<file path="src/rtl/vend_pkg.sv">
`default_nettype none
// ============================================================================
// Module : vend_pkg
// Brief  : Shared types and constants for the cola vending transaction block.
// Rev    : 1.0  initial release
// ============================================================================
package vend_pkg;

    // One-hot transaction states
    typedef enum logic [3:0] {
        IDLE    = 4'b0001,
        COLLECT = 4'b0010,
        VEND    = 4'b0100,
        RETURN  = 4'b1000
    } state_t;

    // Coin values in half-yuan units
    localparam int HALF_VAL = 1;
    localparam int ONE_VAL  = 2;

    // Default product price in half-yuan units (2.0 yuan)
    localparam int DEFAULT_PRICE = 4;

endpackage
`default_nettype wire

</file>
<file path="src/rtl/vend_timeout_cnt.sv">
`default_nettype none
// ============================================================================
// Module : vend_timeout_cnt
// Brief  : Inactivity counter for the COLLECT state; pulses expired on the
//          cycle whose edge completes TIMEOUT idle cycles.
// Rev    : 1.0  initial release
// ============================================================================
module vend_timeout_cnt #(
    parameter int TIMEOUT = 1000
) (
    input  logic sys_clk,
    input  logic sys_rst_n,
    input  logic clr,
    input  logic en,
    output logic expired
);

    localparam int CNT_W = (TIMEOUT > 1) ? $clog2(TIMEOUT) : 1;
    localparam logic [CNT_W-1:0] LAST = CNT_W'(TIMEOUT - 1);

    logic [CNT_W-1:0] cnt;

    // The edge taken while cnt holds TIMEOUT-1 is the TIMEOUT-th idle edge
    assign expired = en && !clr && (cnt == LAST);

    // Count idle cycles; any clear (coin or leaving COLLECT) restarts from zero
    always_ff @(posedge sys_clk or negedge sys_rst_n) begin
        if (!sys_rst_n) begin
            cnt <= '0;
        end else if (clr) begin
            cnt <= '0;
        end else if (en && !expired) begin
            cnt <= cnt + 1'b1;
        end
    end

endmodule
`default_nettype wire

</file>
<file path="src/rtl/vend_dispense_ctrl.sv">
`default_nettype none
// ============================================================================
// Module : vend_dispense_ctrl
// Brief  : Vending transaction controller: coin credit, dispenser handshake,
//          stock tracking and paced half-yuan change/refund ejection.
// Rev    : 1.0  initial release
// ============================================================================
module vend_dispense_ctrl
    import vend_pkg::*;
#(
    parameter int PRICE      = DEFAULT_PRICE,
    parameter int CREDIT_W   = 4,
    parameter int STOCK_W    = 4,
    parameter int STOCK_INIT = 8,
    parameter int TIMEOUT    = 1000
) (
    input  logic                sys_clk,
    input  logic                sys_rst_n,
    input  logic                coin_half,
    input  logic                coin_one,
    input  logic                cancel,
    input  logic                restock,
    input  logic                disp_ack,
    output logic                disp_req,
    output logic                chg_pulse,
    output logic                coin_rej,
    output logic [CREDIT_W-1:0] credit,
    output logic [STOCK_W-1:0]  stock,
    output logic                sold_out,
    output logic                busy
);

    state_t              state;
    logic [1:0]          coin_val;
    logic                coin_seen;
    logic                coin_window;
    logic                coin_ok;
    logic [CREDIT_W:0]   credit_sum;
    logic                price_hit;
    logic [CREDIT_W-1:0] credit_left;
    logic                timeout_clr;
    logic                timeout_en;
    logic                timeout_hit;

    // Coin value and acceptance decode; the extra sum bit flags credit overflow
    assign coin_val    = (coin_half ? 2'(HALF_VAL) : 2'd0) + (coin_one ? 2'(ONE_VAL) : 2'd0);
    assign coin_seen   = (coin_val != 2'd0);
    assign coin_window = (state == IDLE) || (state == COLLECT);
    assign credit_sum  = {1'b0, credit} + (CREDIT_W + 1)'(coin_val);
    assign coin_ok     = coin_window && coin_seen && (stock != '0) && !credit_sum[CREDIT_W];
    assign price_hit   = (credit_sum >= (CREDIT_W + 1)'(PRICE));
    assign credit_left = credit_sum[CREDIT_W-1:0] - CREDIT_W'(PRICE);

    // Status decodes straight from registers
    assign sold_out = (stock == '0);
    assign busy     = (state == VEND) || (state == RETURN);

    // Inactivity timer runs only while collecting with no accepted coin
    assign timeout_en  = (state == COLLECT);
    assign timeout_clr = coin_ok || (state != COLLECT);

    vend_timeout_cnt #(
        .TIMEOUT (TIMEOUT)
    ) u_timeout (
        .sys_clk   (sys_clk),
        .sys_rst_n (sys_rst_n),
        .clr       (timeout_clr),
        .en        (timeout_en),
        .expired   (timeout_hit)
    );

    // Transaction FSM with credit, stock and registered actuator outputs
    always_ff @(posedge sys_clk or negedge sys_rst_n) begin
        if (!sys_rst_n) begin
            state     <= IDLE;
            credit    <= '0;
            stock     <= STOCK_W'(STOCK_INIT);
            disp_req  <= 1'b0;
            chg_pulse <= 1'b0;
            coin_rej  <= 1'b0;
        end else begin
            coin_rej <= coin_seen && !coin_ok;
            unique case (state)
                IDLE: begin
                    if (restock) begin
                        stock <= STOCK_W'(STOCK_INIT);
                    end
                    if (coin_ok) begin
                        if (price_hit) begin
                            credit   <= credit_left;
                            disp_req <= 1'b1;
                            state    <= VEND;
                        end else begin
                            credit <= credit_sum[CREDIT_W-1:0];
                            state  <= COLLECT;
                        end
                    end
                end
                COLLECT: begin
                    if (cancel) begin
                        // A coin in the cancel cycle is banked and refunded
                        if (coin_ok) begin
                            credit <= credit_sum[CREDIT_W-1:0];
                        end
                        chg_pulse <= 1'b1;
                        state     <= RETURN;
                    end else if (coin_ok) begin
                        if (price_hit) begin
                            credit   <= credit_left;
                            disp_req <= 1'b1;
                            state    <= VEND;
                        end else begin
                            credit <= credit_sum[CREDIT_W-1:0];
                        end
                    end else if (timeout_hit) begin
                        chg_pulse <= 1'b1;
                        state     <= RETURN;
                    end
                end
                VEND: begin
                    if (disp_ack) begin
                        stock    <= stock - 1'b1;
                        disp_req <= 1'b0;
                        if (credit != '0) begin
                            chg_pulse <= 1'b1;
                            state     <= RETURN;
                        end else begin
                            state <= IDLE;
                        end
                    end
                end
                RETURN: begin
                    // High cycle ejects a coin; low cycle decides whether to continue
                    if (chg_pulse) begin
                        credit    <= credit - 1'b1;
                        chg_pulse <= 1'b0;
                    end else if (credit == '0) begin
                        state <= IDLE;
                    end else begin
                        chg_pulse <= 1'b1;
                    end
                end
                default: begin
                    state     <= IDLE;
                    disp_req  <= 1'b0;
                    chg_pulse <= 1'b0;
                end
            endcase
        end
    end

endmodule
`default_nettype wire

</file>
<file path="config.mk">
export PLATFORM = asap7
export DESIGN_NAME = vend_dispense_ctrl
export DESIGN_NICKNAME = d
export VERILOG_FILES = /design/src/rtl/vend_pkg.sv /design/src/rtl/vend_timeout_cnt.sv /design/src/rtl/vend_dispense_ctrl.sv
export SDC_FILE = /design/constraint.sdc
export NUM_CORES = 1
export LEC_CHECK = 0
export BUFFER_PORTS_ARGS = -buffer_cell BUFx2_ASAP7_75t_R
export CORE_UTILIZATION = 35
export CORNER = TC
export DETAILED_ROUTE_END_ITERATION = 8
export GPL_TIMING_DRIVEN = 0
export PLACE_DENSITY = 0.6
export SKIP_CTS_REPAIR_TIMING = 1
export SLEW_MARGIN = 20
export SYNTH_ARGS = -nofsm -noshare
export SYNTH_HDL_FRONTEND = slang
export SYNTH_SLANG_ARGS = --single-unit
</file>
<file path="constraint.sdc">
# times in ps, capacitances in fF
create_clock -name sys_clk -period 1088 [get_ports sys_clk]
set_input_delay 217.6 -clock sys_clk [delete_from_list [all_inputs] [get_ports sys_clk]]
set_output_delay 217.6 -clock sys_clk [all_outputs]
set_load 0.5 [all_outputs]
</file>
After elaboration in Yosys (flattened, before gate mapping)
Cells that the tools add are included.
{"block": "op_classes", "order_cmp": 1, "eq_ne": 19, "n_bitwise": 2, "reduce_logical": 27, "addsub": 6, "mux": 37}
{"cell": "$mux 4", "count": 16}
{"cell": "$mux 10", "count": 2}
{"cell": "$pmux 4 s4", "count": 1}
{"cell": "$mux 1", "count": 12}
{"cell": "$ne 2x2->1 const B", "count": 6}
{"cell": "$pmux 4 s3", "count": 1}
{"cell": "$add 10x1->10 const B", "count": 1}
{"cell": "$eq 10x10->1 const B", "count": 1}
{"cell": "$ne 3x3->1 const B", "count": 3}
{"cell": "$reduce_and 3->1", "count": 3}
{"cell": "$logic_not 4->1", "count": 2}
{"cell": "$ne 4x4->1 const B", "count": 2}
{"cell": "$pmux 1 s4", "count": 2}
{"cell": "$pmux 4 s2", "count": 1}
{"cell": "$reduce_bool 4->1", "count": 2}
{"cell": "$sub 4x1->4 const B", "count": 2}
{"cell": "$logic_and 1x1->1", "count": 7}
{"cell": "$reduce_and 6->1", "count": 1}
{"cell": "$reduce_bool 2->1", "count": 3}
{"cell": "$add 4x2->5", "count": 1}
{"cell": "$ge 5x3->1 const B", "count": 1}
{"cell": "$reduce_and 5->1", "count": 1}
{"cell": "$eq 4x1->1 const B", "count": 1}
{"cell": "$eq 4x2->1 const B", "count": 1}
{"cell": "12 further kinds", "count": 19}
{"block": "word_totals", "register_bits": 25, "input_bits": 7, "out_inout_bits": 13, "elab_cells": 99}

Depth between registers and ports, before layout
{"block": "logic_depth", "ltp_word": 14, "depth_mapped": 9, "mapped_depth_nobuf": 8}

Modules after synthesis
A second synthesis with hierarchy kept.
{"block": "hier_totals", "cells_unflattened": 205, "hier_area_um2": 27.090}
{"mod": "vend_dispense_ctrl", "seq_area_each_um2": 5.686, "instances": 1, "cells_each": 147, "area_each_um2": 18.764}
{"mod": "vend_timeout_cnt", "seq_area_each_um2": 3.791, "instances": 1, "cells_each": 58, "area_each_um2": 8.325}

Worst setup path before layout
No wires, ideal clock.
{"block": "synth_path", "kind": "input-to-reg", "startpoint": "input coin_half", "endpoint": "register state[3]", "setup_slack_ps": 593.3, "arrival_ps": 475.2, "required_time_ps": 1068.4, "path_stages": 7, "path_buffers": 0, "setup_ps": 19.6, "cell_sequence": "AND2x2 -> FAx1 -> NOR3x1 -> OR3x2 -> OR5x1 -> NAND2x1 -> OA211x2"}
{"block": "synth_between", "elab_chain_cells": 12, "elab_cells_between_ends": 20, "cone_classes": "add/sub (2); order compare (1); eq/ne (3); mux (4); reduce/logical (10)"}
{"item": "start: declaration", "line_no": "vend_dispense_ctrl.sv:19", "source": "input logic coin_half,"}
{"item": "$mux 1 (*)", "line_no": "vend_dispense_ctrl.sv:46", "source": "assign coin_val = (coin_half ? 2'(HALF_VAL) : 2'd0) + (coin_one ? 2'(ONE_VAL) : 2'd0);"}
{"item": "$add 1x2->2 (*)", "line_no": "vend_dispense_ctrl.sv:46"}
{"item": "parallel branches: the longest is 10 deep, another holds $add 4x2->5"}
{"item": "end signal: assignment", "line_no": "vend_dispense_ctrl.sv:75", "source": "state <= IDLE;"}
{"item": "end signal: assignment", "line_no": "vend_dispense_ctrl.sv:92", "source": "state <= VEND;"}
{"item": "end signal: assignment", "line_no": "vend_dispense_ctrl.sv:95", "source": "state <= COLLECT;"}
{"item": "end: declaration", "line_no": "vend_dispense_ctrl.sv:33", "source": "state_t state;"}
Every way passes the cells marked *.
A chain may end at the register's enable or synchronous reset.

Final worst setup path
Ends and elaborated chain as after synthesis.

==> impl_metrics.env <==
export IMPL_finalHoldViolCount=0
export IMPL_slew_violations=0
export IMPL_cp_required_ps=1124
export IMPL_routed_via_density=6.26
export IMPL_wl_um=476
export IMPL_max_cap_viol_count=0
export IMPL_p_leak_nw=21.3
export IMPL_power_switching_uw=56.9
export IMPL_hp_class="reg -> reg"
export IMPL_rsz0062_at_grt="false"
export IMPL_p_per_area_mw_per_mm2=4280
export IMPL_h_tree_depth=1
export IMPL_synthCells=193
export IMPL_worstSetupPathType="in -> reg"
export IMPL_comb_power_share_pct=64.0
export IMPL_insertion_delay_ps=53
export IMPL_io_pins=20
export IMPL_drt_iter0_markers=37
export IMPL_yosysWarnings=1
export IMPL_synth_cell_type_count=39
export IMPL_critPathArrivalTime_ps=521
export IMPL_skew_ps=6.09
export IMPL_final_common_cell="INVx1"
export IMPL_postRouteAntennaNets=0
export IMPL_setup_tns_ps=0
export IMPL_grt_overflow_total=0
export IMPL_grt_pass1_vias=1722
export IMPL_power_uw=129
export IMPL_syn2layout_area_growth_pct=17.7
export IMPL_final_cell_mix="26 x INVx1, 25 x DFFASRHQNx1, 25 x TIEHIx1, 23 x BUFx2, 17 x AND3x1"
export IMPL_core_area_um2=71.4
export IMPL_intPower_uw=72.4
export IMPL_ff2ff_setup_slack_ps=674
export IMPL_timing_rr_end="state[3]"
export IMPL_cts_made_buffers=3
export IMPL_die_y_um=10.6
export IMPL_switching_share_pct=44.0
export IMPL_post_route_util_pct=42.3
export IMPL_fp_row_count=31
export IMPL_grt_first_pass_wirelength_um=769
export IMPL_diodes=0
export IMPL_firstDrtPassIters=3
export IMPL_initial_utilization_pct=35.9
export IMPL_die_w_um=10.6
export IMPL_cts_tree="built"
export IMPL_drc=0
export IMPL_yosysSeqAreaShare_pct=36.9
export IMPL_ys_flop_type="DFFASRHQNx1"
export IMPL_clockBufferDepth=2
export IMPL_timing_fmax_ghz=2.06
export IMPL_clock_sinks=25
export IMPL_gr_usage_all_layers_pct=5.36
export IMPL_ir_drop_v=0.00100
export IMPL_path_clk_slew_ps=45
export IMPL_vias=1892
export IMPL_p_seq_share_pct=26.5
export IMPL_io_buffers=19
export IMPL_finalCritPeriodShare_pct=44.5
export IMPL_fin_crit_ps=485
export IMPL_worst_pin_slew_ps=119
export IMPL_whs_path_depth=1
export IMPL_setup_viol=0
export IMPL_clkPwrFrac_pct=9.6
export IMPL_ys_seq_elements=25
export IMPL_place_congestion=0.522
export IMPL_synth_async_reset_ratio_pct=100
export IMPL_hold_path_end="disp_req"
export IMPL_reg2regPathDepth=8
export IMPL_avgSynthCellArea_um2=0.133
export IMPL_clockRootBuffer="BUFx2"
export IMPL_worstPathMaxFanout=8
export IMPL_min_delay_start="disp_req"
export IMPL_syn_area_um2=25.7
export IMPL_endpoint_kind="flop"
export IMPL_fin_ws_ps=603
export IMPL_die_area_um2=112
export IMPL_avgRoutedWirePerCell_um=1.58
export IMPL_hpwlAfterDp_um=373
export IMPL_grt_max_degree=26
export IMPL_slew_headroom_pct=62.9
export IMPL_rr_startpoint="credit[0]"
export IMPL_drive_gt1_share_pct=31.3
export IMPL_nNetsFinal=249
export IMPL_pre_cts_slack_ps=547
export IMPL_status="complete, no violations"
export IMPL_start_kind="input port"
per-layer routing:
metal	GRT usage (%)	wire (um)
M6	0	0
M7	0	0
M4	1.06	33
M3	10.1	221
M2	13.1	205
M5	1.82	15
synth_stat cells (all sizes together) (6+ instances only):
cell type / instances / area, um2
DFFASRHQN: 25 / 9.48
NOR2: 9 / 0.787
BUF: 7 / 0.714
AND2: 9 / 0.787
INV: 26 / 1.14
OA21: 12 / 1.22
NAND2: 15 / 1.31
AND4: 6 / 0.642
AO21: 7 / 0.612
OR4: 7 / 0.714
OR2: 7 / 0.612
XNOR2: 6 / 0.977
OR3: 11 / 0.977
AND3: 17 / 1.49
worst max-delay path by stage:
stage / cells after the start / slack, ps / end / start
global route: 8 / 595 / state[3] / coin_half
floorplan: 7 / 593 / state[3] / coin_half
CTS: 8 / 604 / state[3] / coin_half
global placement: 8 / 551 / state[3] / coin_half
finish: 8 / 603 / state[3] / coin_half
detailed placement: 8 / 547 / state[3] / coin_half
power by group through the flow:
stage / sequential, mW / clock [mW] / combinational (mW)
6_report: 0.0342 / 0.0124 / 0.0827
5_1_grt: 0.0347 / 0.0133 / 0.0869
4_1_cts: 0.0342 / 0.0127 / 0.0831
3_5_place_dp: 0.0351 / 0 / 0.0828
3_3_place_gp: 0.0351 / 0 / 0.0828
2_1_floorplan: 0.0343 / 0 / 0.0697
area by class of cell:
cell class	instances	area [um2]
Fill cell	402	41.2
Buffer	7	0.714
Tap cell	62	1.81
Sequential cell	25	9.48
Inverter	26	1.14
Clock buffer	3	0.219
Tie cell	25	1.09
Clock inverter	1	0.0875
Multi-Input combinational cell	134	14.3
Timing Repair Buffer	19	1.39
per-stage QoR:
stage	instance area, um2	cells	hold WS (ps)
floorplan	26.7	217	56.1
global placement	29.9	298	58.8
detailed placement	29.9	298	59.3
CTS	30.2	302	57.1
global route	30.2	302	61.3
finish	30.2	302	55.9
sequential cells by signal, summed over array words and instances, names as in the netlist:
signal and count:
u_timeout.cnt 10, credit 4, state 4, stock 4, chg_pulse 1, coin_rej 1, disp_req 1
cell families after synthesis:
family,after synthesis,synth area share [%]
xor+xnor,7,4.43
other cells,1,0.170
simple gates,89,32.7
flops,25,36.9
buf+inv,33,7.22
compound gates,37,17.7
fa+ha+maj,1,0.795
critical path: stages:
cell,delay [ps]
BUFx2,20
AND2x2,23
FAx1,60
NOR3x1,36
OR3x2,52
OR5x1,59
NAND2x1,22
OA211x2,29
No activity file was read; power rests on OpenSTA's default activity.
